## src/rtl/flag_handshake_pkg.sv

```systemverilog
// flag_handshake_pkg: shared types and default constants for flag_handshake_tx.
package flag_handshake_pkg;

  typedef enum logic [1:0] {
    ST_IDLE     = 2'd0,
    ST_WAIT_ACK = 2'd1,
    ST_GAP      = 2'd2
  } state_t;

  localparam int DEF_SYNC_STAGES    = 2;
  localparam int DEF_PEND_W         = 4;
  localparam int DEF_TIMEOUT_CYCLES = 1024;

  // Bits needed for a down-counter holding values 0..n-1 (never less than 1).
  function automatic int cnt_w(input int n);
    return (n <= 2) ? 1 : $clog2(n);
  endfunction

endpackage

```

## src/rtl/flag_handshake_tx_if.sv

```systemverilog
// flag_handshake_tx_if: event request, toggle handshake and status signals of
// the flag transmitter. master = transmitter, slave = requester / far side.
interface flag_handshake_tx_if
  import flag_handshake_pkg::*;
#(
  parameter int PEND_W = DEF_PEND_W
);
  logic              req_clkA;
  logic              ack_async;
  logic              flag_clkA;
  logic              busy_clkA;
  logic              done_clkA;
  logic              overflow_clkA;
  logic [PEND_W-1:0] pending_clkA;
  logic              timeout_clkA;

  modport master (
    input  req_clkA, ack_async,
    output flag_clkA, busy_clkA, done_clkA, overflow_clkA, pending_clkA, timeout_clkA
  );

  modport slave (
    output req_clkA, ack_async,
    input  flag_clkA, busy_clkA, done_clkA, overflow_clkA, pending_clkA, timeout_clkA
  );
endinterface

```

## src/rtl/flag_handshake_tx_ack_sync.sv

```systemverilog
// ack_sync_chain: plain flop chain bringing the far-domain ack level into clkA.
module ack_sync_chain #(
  parameter int DEPTH = 2
) (
  input  logic clk_i,
  input  logic rst_n_i,
  input  logic d_i,
  output logic q_o
);
  logic [DEPTH-1:0] sync_q;

  // Shift the asynchronous level through DEPTH flops.
  always_ff @(posedge clk_i or negedge rst_n_i) begin
    if (!rst_n_i) sync_q <= '0;
    else          sync_q <= {sync_q[DEPTH-2:0], d_i};
  end

  assign q_o = sync_q[DEPTH-1];
endmodule

```

## src/rtl/flag_handshake_tx.sv

```systemverilog
// flag_handshake_tx: sends one flag toggle per event and waits for the far
// domain to echo it on ack_async. Requests arriving while a toggle is in
// flight are counted in pending_clkA and issued later, one per handshake.
// Build option: define FLAG_HANDSHAKE_TIMEOUT_EN to abandon a handshake after
// TIMEOUT_CYCLES clkA cycles without an ack.
//
// state    | meaning
// IDLE     | nothing outstanding; issue on fresh req or pending count
// WAIT_ACK | toggle sent, waiting for synchronized ack to equal flag
// GAP      | one-cycle spacer, keeps each flag level for >= 2 cycles
module flag_handshake_tx
  import flag_handshake_pkg::*;
#(
  parameter int SYNC_STAGES    = DEF_SYNC_STAGES,
  parameter int PEND_W         = DEF_PEND_W,
  parameter int TIMEOUT_CYCLES = DEF_TIMEOUT_CYCLES
) (
  input logic                 clkA,
  input logic                 rstA_n,
  flag_handshake_tx_if.master hs
);
  localparam logic [PEND_W-1:0] PEND_MAX = '1;

  state_t            state_q, state_d;
  logic              flag_q, flag_d;
  logic              done_q, done_d;
  logic [PEND_W-1:0] pend_q, pend_d;
  logic              ovf_q, ovf_d;
  logic              pend_inc, pend_dec;
  logic              ack_s;

`ifdef FLAG_HANDSHAKE_TIMEOUT_EN
  localparam int              TO_W    = cnt_w(TIMEOUT_CYCLES);
  localparam logic [TO_W-1:0] TO_LOAD = TO_W'(TIMEOUT_CYCLES - 1);
  logic [TO_W-1:0] to_cnt_q, to_cnt_d;
  logic            to_q, to_d;
`endif

  ack_sync_chain #(
    .DEPTH(SYNC_STAGES)
  ) u_ack_sync (
    .clk_i  (clkA),
    .rst_n_i(rstA_n),
    .d_i    (hs.ack_async),
    .q_o    (ack_s)
  );

  // Anything arriving while not in IDLE has to wait; a req in IDLE is always issued at once.
  assign pend_inc = hs.req_clkA && (state_q != ST_IDLE);

  // Next-state and handshake decode.
  always_comb begin
    state_d  = state_q;
    flag_d   = flag_q;
    done_d   = 1'b0;
    pend_dec = 1'b0;
`ifdef FLAG_HANDSHAKE_TIMEOUT_EN
    to_cnt_d = to_cnt_q;
    to_d     = 1'b0;
`endif
    case (state_q)
      ST_IDLE: begin
        if (hs.req_clkA || (pend_q != '0)) begin
          flag_d   = ~flag_q;
          state_d  = ST_WAIT_ACK;
          pend_dec = ~hs.req_clkA;
`ifdef FLAG_HANDSHAKE_TIMEOUT_EN
          to_cnt_d = TO_LOAD;
`endif
        end
      end
      ST_WAIT_ACK: begin
        if (ack_s == flag_q) begin
          done_d  = 1'b1;
          state_d = ST_GAP;
        end
`ifdef FLAG_HANDSHAKE_TIMEOUT_EN
        else if (to_cnt_q == '0) begin
          to_d    = 1'b1;
          state_d = ST_GAP;
        end else begin
          to_cnt_d = to_cnt_q - 1'b1;
        end
`endif
      end
      ST_GAP:  state_d = ST_IDLE;
      default: state_d = ST_IDLE;
    endcase
  end

  // Pending counter: saturates, a request that finds it full is dropped.
  always_comb begin
    pend_d = pend_q;
    ovf_d  = 1'b0;
    if (pend_inc && !pend_dec) begin
      if (pend_q == PEND_MAX) ovf_d = 1'b1;
      else                    pend_d = pend_q + 1'b1;
    end else if (pend_dec && !pend_inc) begin
      pend_d = pend_q - 1'b1;
    end
  end

  // FSM state, flag level and done pulse registers.
  always_ff @(posedge clkA or negedge rstA_n) begin
    if (!rstA_n) begin
      state_q <= ST_IDLE;
      flag_q  <= 1'b0;
      done_q  <= 1'b0;
    end else begin
      state_q <= state_d;
      flag_q  <= flag_d;
      done_q  <= done_d;
    end
  end

  // Pending count and overflow pulse registers.
  always_ff @(posedge clkA or negedge rstA_n) begin
    if (!rstA_n) begin
      pend_q <= '0;
      ovf_q  <= 1'b0;
    end else begin
      pend_q <= pend_d;
      ovf_q  <= ovf_d;
    end
  end

`ifdef FLAG_HANDSHAKE_TIMEOUT_EN
  // Ack timeout down-counter and its pulse.
  always_ff @(posedge clkA or negedge rstA_n) begin
    if (!rstA_n) begin
      to_cnt_q <= '0;
      to_q     <= 1'b0;
    end else begin
      to_cnt_q <= to_cnt_d;
      to_q     <= to_d;
    end
  end

  assign hs.timeout_clkA = to_q;
`else
  // No timeout logic: TIMEOUT_CYCLES is always positive, so this folds to 0.
  assign hs.timeout_clkA = (TIMEOUT_CYCLES < 0);
`endif

  assign hs.flag_clkA     = flag_q;
  assign hs.done_clkA     = done_q;
  assign hs.overflow_clkA = ovf_q;
  assign hs.pending_clkA  = pend_q;
  assign hs.busy_clkA     = (state_q != ST_IDLE) || (pend_q != '0);
endmodule
```

## src/flat_wrapper.sv

```systemverilog
// flat-port wrapper written by rule: the top's interface ports become plain ports
module flag_handshake_tx_flat import flag_handshake_pkg::*;
#(
  parameter int SYNC_STAGES    = DEF_SYNC_STAGES,
  parameter int PEND_W         = DEF_PEND_W,
  parameter int TIMEOUT_CYCLES = DEF_TIMEOUT_CYCLES
)
  (clkA, rstA_n, hs_req_clkA, hs_ack_async, hs_flag_clkA, hs_busy_clkA, hs_done_clkA, hs_overflow_clkA, hs_pending_clkA, hs_timeout_clkA);
  flag_handshake_tx_if #(.PEND_W(PEND_W)) hs_i ();
  input logic clkA;
  input logic rstA_n;
  input wire logic [$bits(hs_i.req_clkA)-1:0] hs_req_clkA;
  input wire logic [$bits(hs_i.ack_async)-1:0] hs_ack_async;
  output wire logic [$bits(hs_i.flag_clkA)-1:0] hs_flag_clkA;
  output wire logic [$bits(hs_i.busy_clkA)-1:0] hs_busy_clkA;
  output wire logic [$bits(hs_i.done_clkA)-1:0] hs_done_clkA;
  output wire logic [$bits(hs_i.overflow_clkA)-1:0] hs_overflow_clkA;
  output wire logic [$bits(hs_i.pending_clkA)-1:0] hs_pending_clkA;
  output wire logic [$bits(hs_i.timeout_clkA)-1:0] hs_timeout_clkA;
  assign hs_i.req_clkA = hs_req_clkA;
  assign hs_i.ack_async = hs_ack_async;
  assign hs_flag_clkA = hs_i.flag_clkA;
  assign hs_busy_clkA = hs_i.busy_clkA;
  assign hs_done_clkA = hs_i.done_clkA;
  assign hs_overflow_clkA = hs_i.overflow_clkA;
  assign hs_pending_clkA = hs_i.pending_clkA;
  assign hs_timeout_clkA = hs_i.timeout_clkA;
  flag_handshake_tx #(.SYNC_STAGES(SYNC_STAGES), .PEND_W(PEND_W), .TIMEOUT_CYCLES(TIMEOUT_CYCLES)) u_core (.clkA(clkA), .rstA_n(rstA_n), .hs(hs_i));
endmodule
```

## config.mk

```make
export PLATFORM = asap7
export DESIGN_NAME = flag_handshake_tx_flat
export DESIGN_NICKNAME = d
export VERILOG_FILES = /design/src/rtl/flag_handshake_pkg.sv /design/src/rtl/flag_handshake_tx_if.sv /design/src/rtl/flag_handshake_tx_ack_sync.sv /design/src/rtl/flag_handshake_tx.sv /design/src/flat_wrapper.sv
export SDC_FILE = /design/constraint.sdc
export NUM_CORES = 1
export LEC_CHECK = 0
export BUFFER_PORTS_ARGS = -buffer_cell BUFx2_ASAP7_75t_R
export CAP_MARGIN = 40
export CORE_MARGIN = 1
export CORE_UTILIZATION = 45
export CORNER = TC
export CTS_CLUSTER_DIAMETER = 30
export DETAILED_ROUTE_END_ITERATION = 7
export GPL_TIMING_DRIVEN = 0
export PLACE_DENSITY_LB_ADDON = 0.12
export REMOVE_ABC_BUFFERS = 1
export SYNTH_ARGS = -nofsm -noshare
export SYNTH_HDL_FRONTEND = slang
export SYNTH_HIERARCHICAL = 1
export SYNTH_MINIMUM_KEEP_SIZE = 0
export SYNTH_SLANG_ARGS = --single-unit
export TNS_END_PERCENT = 30
```

## constraint.sdc

```tcl
# times in ps, capacitances in fF
create_clock -name clkA -period 238 [get_ports clkA]
set_input_delay 11.9 -clock clkA [delete_from_list [all_inputs] [get_ports clkA]]
set_output_delay 11.9 -clock clkA [all_outputs]
set_load 2 [all_outputs]
```

==> results of run 1 <==
[kinds of logic after synthesis]
family | count (synthesis) | synth area share [%]
xor gates and xnor gates | 4 | 8.171
AOI/OAI and AO/OA | 6 | 8.881
other | 3 | 1.599
adders and majority gates | 1 | 2.487
and+or+nand+nor | 16 | 19.01
DFF | 11 | 50.80
buffers and inverters | 15 | 9.059
[worst max path at each step]
stage / to / startpoint / slack (ps)
after global placement: u_core/hs.pending_clkA[2] / u_core/state_q[1] / -46
after detailed placement: u_core/hs.pending_clkA[2] / u_core/state_q[1] / -46
after global routing: u_core/hs.pending_clkA[2] / u_core/state_q[1] / -7
after floorplan: u_core/hs.pending_clkA[2] / u_core/state_q[1] / -31
final: hs_busy_clkA / u_core/hs.pending_clkA[0] / 0.04
after CTS: u_core/hs.pending_clkA[2] / u_core/state_q[0] / -0.9
[through the flow]
step	setup WS [ps]	instance area, µm²	util (%)
floorplan	-31.13	8.529	-
global placement	-45.79	10.21	59.83
detailed placement	-46.21	10.21	59.83
CTS	-0.8761	11.42	66.92
global route	-7.468	11.61	68.03
finish	0.03579	11.61	68.03
[metal layers]
layer / up-vias / GRT usage [%] / part of all wire, %
M7: - / 0 / 0
M6: 0 / 0 / 0
M5: 0 / 3.267 / 5.3
M4: 9 / 1.443 / 6.1
M3: 27 / 8.117 / 50
M2: 303 / 8.849 / 37
M1: 227 / - / -
[final cells by class]
| cell class | instances | area share (%) |
|---|---|---|
| Tie cell | 12 | 4.523 |
| Inverter | 14 | 5.905 |
| Timing Repair Buffer | 23 | 15.33 |
| Sequential cell | 11 | 35.93 |
| Tap cell | 30 | 7.538 |
| Clock buffer | 4 | 2.513 |
| Multi-Input combinational cell | 27 | 28.27 |
[critical path, cell delays in order, from the launching register on]
cell	delay, ps
DFFASRHQNx1	81
AND4x2	49
AND3x1	27
INVx1	8
BUFx2	21
[cell usage after synthesis]
library cell / number / area (µm²)
OR3x1: 1 / 0.08748
AOI211x1: 1 / 0.1750
DFFASRHQNx1: 11 / 4.170
OR4x1: 2 / 0.2041
INVx3: 2 / 0.1458
OR2x2: 1 / 0.08748
AOI21x1: 1 / 0.1166
NOR2x1: 1 / 0.08748
TIELOx1: 1 / 0.04374
AND5x1: 1 / 0.1166
OAI22x1: 1 / 0.1458
AO21x1: 1 / 0.08748
TIEHIx1: 2 / 0.08748
BUFx2: 1 / 0.07290
XNOR2x1: 2 / 0.3499
XOR2x2: 1 / 0.1604
XNOR2x2: 1 / 0.1604
FAx1: 1 / 0.2041
NAND2x1: 3 / 0.2624
AND3x1: 5 / 0.4374
AND4x2: 1 / 0.1166
NAND3x1: 1 / 0.1604
OA21x2: 2 / 0.2041
INVx1: 12 / 0.5249
[timing repair]
item	in CTS	in global routing
setup endpoints to repair	3	2
endpoints found under the hold margin	12	0
resized for setup	2	1
pin swaps	4	2
hold buffers	5	0
setup buffers	5	2
[sequential cells by signal, summed over array words and instances, names as in the netlist]
| register | flops |
|---|---|
| u_core/hs.pending_clkA | 4 |
| u_core/hs.overflow_clkA | 1 |
| u_core/hs.done_clkA | 1 |
| u_core/state_q | 2 |
| u_core/hs.flag_clkA | 1 |
| u_core/u_ack_sync/sync_q | 2 |
[power by group]
group	internal (mW)	switching (mW)	total, mW
Clock	0.0170	0.0183	0.0353
Sequential	0.0801	0.0217	0.102
Combinational	0.0848	0.0787	0.163
==> flow_summary.toml, run 1 <==
[outcome]
status = "finished clean"

[finish]
diodes = 0
final_cell_mix = "BUFx2 (20), INVx1 (11), DFFASRHQNx1 (11), TIEHIx1 (11), BUFx3 (7)"
syn_to_final_growth_pct = 41.38
seq_area_um2 = 4.170
layout_commonest_cell = "BUFx2"
multi_input_area_um2 = 3.281
fin_nets = 97
drive_above_1_share_pct = 41.76
instances_no_fill = 121
n_fill_cell = 86

[clock_network]
cts_root_buf = "BUFx2"
cts_buffers = 3
cts.sinks = 11
h-tree-depth = 1
cts_max_path_buffers = 2
cts_tree = "built"
clk_latency_ps = 40
clk_pin_slew_ps = 22

[worst_setup_path]
start_kind = "flop"
cp_data_required_time_ps = 226
reg2regPathDepth = 7
crit_fanout = 5
crit_arrival_ps = 226
reg2reg_from = "u_core/state_q[1]"
crit_type = "reg -> out"
cp-end-kind = "primary output"
r2r_setup_slack_ps = 1
r2r-end = "u_core/hs.pending_clkA[2]"

[placed_design]
dp.cells = 105
place.gp.congestion = 0.5036
io_buffer_count = 11
hpwl_um = 92.40

[sta]
period_minus_slack_ps = 238.0
setup_violations = 0
period_share_pct = 99.98
finalSetupTns_ps = 0
slew-limit-headroom_pct = 81.41
tightest_slew_ps = 59.49
fin_hold_ws_ps = 5.385
drv_slew = 0
fmax_ghz = 4.202
rsz0062_at_grt = "yes"
hold_viol = 0
timing.clock.skew_ps = 2.705

[drt]
drt_pass1_iterations = 2
routed_wl_um = 131
wl_m2_um = 49
wl_per_cell_um = 1.083
wl_m4_um = 8
ant_nets = 0
drtIter0Drc = 3
vias_per_cell = 4.678
m3_length_um = 65
vias = 566
drcViolationCount = 0

[die]
io_pins = 13
core_area_um2 = 17.06
die_x_um = 6.270
start_util_pct = 48.12
die_h_um = 6.270
row_count = 15
dieArea_um2 = 39.31

[pwr]
p_leak_nw = 7.316
p_total_mw = 0.3006
peakVddDrop_v = 0.006214
p_per_area_mw_per_mm2 = 25900

[worst_hold_path]
min_path_cells = 3
hold_end = "u_core/u_ack_sync/sync_q[0]"
hold_start = "hs_ack_async"
hold_class = "in -> reg"

[synth]
synth_cell_types = 24
yosysSeqAreaShare_pct = 50.80
synth.avg_cell_area_um2 = 0.1466
ys_seq_elements = 11
syn_inst = 56
ys_warn_count = 34
synth.cell_area_um2 = 8.209

[global_route]
grt_usage_pct = 4.373
grt_start_max_net_pins = 12
grt_pass1_wl_um = 216
grt.overflow.total = 0
grt_pass1_vias = 529

[run]
cap_violations = 0
Note: power is estimated with default switching activity, not from simulation.
==> run 2: changes to the inputs <==
--- a/config.mk
+++ b/config.mk
@@ -7,8 +7,10 @@
 export LEC_CHECK = 0
 export BUFFER_PORTS_ARGS = -buffer_cell BUFx2_ASAP7_75t_R
 export CAP_MARGIN = 40
+export CELL_PAD_IN_SITES_DETAIL_PLACEMENT = 0
+export CELL_PAD_IN_SITES_GLOBAL_PLACEMENT = 1
 export CORE_MARGIN = 1
-export CORE_UTILIZATION = 45
+export CORE_UTILIZATION = 38
 export CORNER = TC
 export CTS_CLUSTER_DIAMETER = 30
 export DETAILED_ROUTE_END_ITERATION = 7
==> run 2 against run 1 <==
  * The run now ends with hold timing unresolved
  * Worst hold slack got worse by 6.7 ps
  * Flip-flop and latch count stayed put
  * Register-to-register slack about the same
  * Cell area decreased by 1.0%
  * Via count shrank 4.6%
  * Combinational power is essentially flat
  * Routed wire length fell by 3.8%
  * Non-clock buffer count decreased by 2
  * Core utilization down 10 points
  * Clock skew decreased by 0.26 ps
  * First-iteration DRC count rose to 3.7 times the previous value
==> flow_summary.toml, run 2 (same netlist as run 1, synthesis figures left out) <==
[drt]
routed_wl_um = 126
wl_m4_um = 14
drt_pass1_iterations = 4
ant_nets = 0
m3_length_um = 59
drcViolationCount = 0
drtIter0Drc = 11
wl_m2_um = 47
vias_per_cell = 4.463
routed.top_layer = "M5"
wl_per_cell_um = 1.041
vias = 540

[finish]
fin_nets = 95
layout_commonest_cell = "BUFx2"
post-route-util_pct = 57.94
largest_reg_flops = 4
instances_no_fill = 121
syn_to_final_growth_pct = 39.96
drive_above_1_share_pct = 39.33
diodes = 0
final_cell_mix = "BUFx2 (19), INVx1 (12), DFFASRHQNx1 (11), TIEHIx1 (11), BUFx3 (6)"

[worst_setup_path]
crit_type = "reg -> reg"
crit_path_frequent_cell = "NAND2x2"
cp-end-kind = "flop"
cp_slowest_cell = "DFFASRHQNx1"
cp_data_required_time_ps = 262
cpLargestDelayFamily = "simple AND/OR/NAND/NOR gates"
reg2regPathDepth = 7
cp_cell_sequence = "NAND2x2 > NAND2x2 > FAx1 > INVx1 > OR4x1 > OA21x2 > XNOR2x1"
slowest_delay_ps = 72
crit_arrival_ps = 260
crit_fanout = 2
start_kind = "flop"
path_buf_inv = 1
cp.depth = 7

[pwr]
p_per_area_mw_per_mm2 = 25690
p_int_mw = 0.1784
switchingPower_mw = 0.1167
peakVddDrop_v = 0.006649
p_sw_share_pct = 39.55
p_total_mw = 0.2952
p_clk_share_pct = 11.8
p_leak_nw = 7.104
seqPwrFrac_pct = 34.1
p_comb_share_pct = 54.1

[sta]
drv_slew = 0
fmax_ghz = 4.242
rsz0062_at_grt = "yes"
hold_viol = 11
slew-limit-headroom_pct = 84.69
timing.clock.skew_ps = 2.444
setup_violations = 0
period_share_pct = 99.06
tightest_slew_ps = 48.99
fin_hold_ws_ps = -1.323
period_minus_slack_ps = 235.8

[clock_network]
cts_max_path_buffers = 2
cts.sinks = 11
cts_root_buf = "BUFx2"
cts_tree = "built"
h-tree-depth = 1
clk_pin_slew_ps = 21
clk_latency_ps = 40
cts_buffers = 3

[global_route]
grt_pass1_wl_um = 228
grt_usage_pct = 4.188
grt_start_max_net_pins = 12
grt_pass1_vias = 568
grt.overflow.total = 0

[die]
die_x_um = 6.647
core_area_um2 = 19.83
die_h_um = 6.647
io_pins = 13
row_count = 16
start_util_pct = 41.40
dieArea_um2 = 44.18

[outcome]
violations = "hold timing"
status = "finished with violations"

[placed_design]
place.gp.congestion = 0.4891
dp.cells = 107
hpwl_um = 95.40
io_buffer_count = 11

[run]
cap_violations = 0

[worst_hold_path]
hold_class = "in -> async"
-- run 2: stage by stage --
step	setup WS (ps)	cell area (µm²)	TNS (ps)
floorplan	-31.13	8.529	-31.13
global placement	-47.81	10.26	-53.75
detailed placement	-49.94	10.26	-58.20
CTS	-1.495	11.40	-1.495
global route	-5.166	11.49	-7.479
finish	2.235	11.49	0
-- run 2: worst min-delay path: stages --
cell and delay, ps:
BUFx2 13, BUFx2 15, BUFx2 32
-- run 2: layout make-up --
class	count	area, µm²
tie cells	12	0.5249
repair buffers	21	1.618
multi-input cells	27	3.281
fillers	126	8.340
inverters	14	0.6707
well taps	32	0.9331
flip-flops and latches	11	4.170
clock buffers	4	0.2916
-- run 2: power groups by stage --
| stage | Combinational, mW | Sequential [mW] | Clock (mW) |
|---|---|---|---|
| 5_1_grt | 0.168 | 0.103 | 0.0375 |
| 2_1_floorplan | 0.107 | 0.102 | 0 |
| 6_report | 0.160 | 0.101 | 0.0349 |
| 4_1_cts | 0.157 | 0.102 | 0.0353 |
| 3_3_place_gp | 0.130 | 0.105 | 0 |
| 3_5_place_dp | 0.131 | 0.106 | 0 |
-- run 2: layer usage --
metal	vias up	GRT usage (%)
M7	-	0
M6	0	0
M5	0	1.707
M4	6	2.843
M3	20	7.949
M2	292	8.244
M1	222	-
-- run 2: worst paths after layout --
path                                             startpoint                     endpoint  slack [ps]
worst min-delay path                                 rstA_n    u_core/hs.pending_clkA[1]          -1
worst max register to register            u_core/state_q[1]    u_core/hs.pending_clkA[2]           2
worst min register to register  u_core/u_ack_sync/sync_q[0]  u_core/u_ack_sync/sync_q[1]          52
worst max-delay path                      u_core/state_q[1]    u_core/hs.pending_clkA[2]           2
min in group clkA                              hs_ack_async  u_core/u_ack_sync/sync_q[0]           5
max in group asynchronous                            rstA_n    u_core/hs.pending_clkA[0]         222
-- run 2: timing repair --
| item | CTS | global route |
|---|---|---|
| setup endpoints to repair | 3 | 2 |
| setup buffers | 5 | 1 |
| hold buffers | 4 | 0 |
| pin swaps | 4 | 3 |
| endpoints found under the hold margin | 12 | 0 |
| resized for setup | 2 | 0 |
==> run 3: changes to the inputs <==
--- a/config.mk
+++ b/config.mk
@@ -15,7 +15,7 @@
 export CTS_CLUSTER_DIAMETER = 30
 export DETAILED_ROUTE_END_ITERATION = 7
 export GPL_TIMING_DRIVEN = 0
-export PLACE_DENSITY_LB_ADDON = 0.12
+export PLACE_DENSITY = 0.7
 export REMOVE_ABC_BUFFERS = 1
 export SYNTH_ARGS = -nofsm -noshare
 export SYNTH_HDL_FRONTEND = slang
==> run 3 against run 2 <==
  * The run ends with setup timing unresolved
  * Non-clock buffer count increased by 3
  * Largest power group unchanged
  * Critical path type unchanged
  * Routed wire length up 6.3%
  * Cell area increased by 2.2%
==> flow_summary.toml, run 3 (same netlist as run 1, synthesis figures left out) <==
[finish]
n_fill_cell = 116
instances_no_fill = 124
fin_area_um2 = 11.74
diodes = 0
fin_nets = 98
final_cell_mix = "BUFx2 (20), INVx1 (12), DFFASRHQNx1 (11), TIEHIx1 (11), BUFx3 (8)"
drive_above_1_share_pct = 41.30
largest_reg_flops = 4
post-route-util_pct = 59.19
syn_to_final_growth_pct = 42.98
layout_commonest_cell = "BUFx2"

[global_route]
grt_pass1_wl_um = 247
grt_start_max_net_pins = 12
grt_pass1_vias = 607
grt_usage_pct = 4.733
grt.overflow.total = 0

[sta]
fin_hold_ws_ps = 4.481
tightest_slew_ps = 49.44
setup_violations = 1
setup_ws_ps = -0.04621
rsz0062_at_grt = "yes"
timing.clock.skew_ps = 3.138
fmax_ghz = 4.201
period_share_pct = 100.0
period_minus_slack_ps = 238.0
hold_viol = 0
slew-limit-headroom_pct = 84.55
finalSetupTns_ps = -0.04621
drv_slew = 0

[worst_setup_path]
crit_arrival_ps = 261
slowest_delay_ps = 73
crit_type = "reg -> reg"
crit_path_frequent_cell = "NAND2x2"
crit_fanout = 2
reg2regPathDepth = 7
cp_data_required_time_ps = 261
start_kind = "flop"
cp_slowest_cell = "DFFASRHQNx1"
cp_cell_sequence = "NAND2x2 > NAND2x2 > FAx1 > INVx1 > OR4x1 > OA21x2 > XNOR2x1"
cp-end-kind = "flop"

[clock_network]
clk_latency_ps = 42
clk_pin_slew_ps = 22
cts_max_path_buffers = 2
cts.sinks = 11
cts_root_buf = "BUFx2"
cts_buffers = 3
cts_tree = "built"
h-tree-depth = 1

[worst_hold_path]
min_path_cells = 3
hold_class = "in -> reg"

[pwr]
p_leak_nw = 7.398
p_int_mw = 0.1833
switchingPower_mw = 0.1197
p_per_area_mw_per_mm2 = 25820
p_clk_share_pct = 11.8
peakVddDrop_v = 0.007015
p_total_mw = 0.3031
p_comb_share_pct = 55.0
seqPwrFrac_pct = 33.2
p_sw_share_pct = 39.50

[run]
cap_violations = 0

[placed_design]
dpl_cell_area_um2 = 10.26
place.gp.congestion = 0.4905
pre_cts_slack_ps = -48.17
dp.cells = 107
hpwl_um = 92.40
io_buffer_count = 11

[drt]
ant_nets = 0
vias = 596
wl_per_cell_um = 1.081
drt_pass1_iterations = 2
vias_per_cell = 4.806
drcViolationCount = 0
routed_wl_um = 134
drtIter0Drc = 4

[die]
die_x_um = 6.647
start_util_pct = 41.40
io_pins = 13
die_h_um = 6.647
row_count = 16
core_area_um2 = 19.83
dieArea_um2 = 44.18

[outcome]
violations = "setup timing"
status = "finished with violations"
-- run 3: area by class of cell --
type | instances | area, µm² | area share (%)
Inverter | 14 | 0.6707 | 5.714
Clock buffer | 4 | 0.2916 | 2.484
Sequential cell | 11 | 4.170 | 35.53
Tie cell | 12 | 0.5249 | 4.472
Tap cell | 32 | 0.9331 | 7.950
Multi-Input combinational cell | 27 | 3.281 | 27.95
Timing Repair Buffer | 24 | 1.866 | 15.90
-- run 3: final timing paths --
| path | end | from | slack [ps] |
|---|---|---|---|
| max | u_core/hs.pending_clkA[2] | u_core/state_q[0] | -0.05 |
| min | u_core/u_ack_sync/sync_q[0] | hs_ack_async | 4 |
| max reg2reg | u_core/hs.pending_clkA[2] | u_core/state_q[0] | -0.05 |
| min reg2reg | u_core/u_ack_sync/sync_q[1] | u_core/u_ack_sync/sync_q[0] | 52 |
| max in group asynchronous | u_core/hs.done_clkA | rstA_n | 207 |
| min in group asynchronous | u_core/hs.pending_clkA[1] | rstA_n | 12 |
-- run 3: power by group through the flow --
stage	Clock, mW	Combinational [mW]	Sequential [mW]
after CTS	0.0360	0.157	0.101
after detailed placement	0	0.131	0.105
final	0.0358	0.167	0.101
after floorplan	0	0.107	0.102
after global routing	0.0394	0.175	0.102
after global placement	0	0.130	0.105
-- run 3: layer usage --
layer  vias to the layer above  GRT usage [%]  wire length [µm]
M3                          26          8.767                65
M7                           -              0                 0
M5                           0          3.313                 8
M4                          10          2.941                14
M1                         227              -                 -
M6                           0              0                 0
M2                         333          8.587                46
-- run 3: critical path: cells and delay by family (launching register included) --
family                     cells  cell delay, ps
buffers and inverters          1              13
adders and majority gates      1              27
xor gates and xnor gates       1              13
DFF                            1              73
AOI/OAI and AO/OA              1              20
and+or+nand+nor                3              71
-- run 3: timing repair --
item | CTS | global route
pin swaps | 3 | 3
endpoints found under the setup margin | 3 | 2
hold endpoints to repair | 12 | 0
hold buffers | 5 | 0
gates resized for setup | 2 | 0
setup buffers | 5 | 3
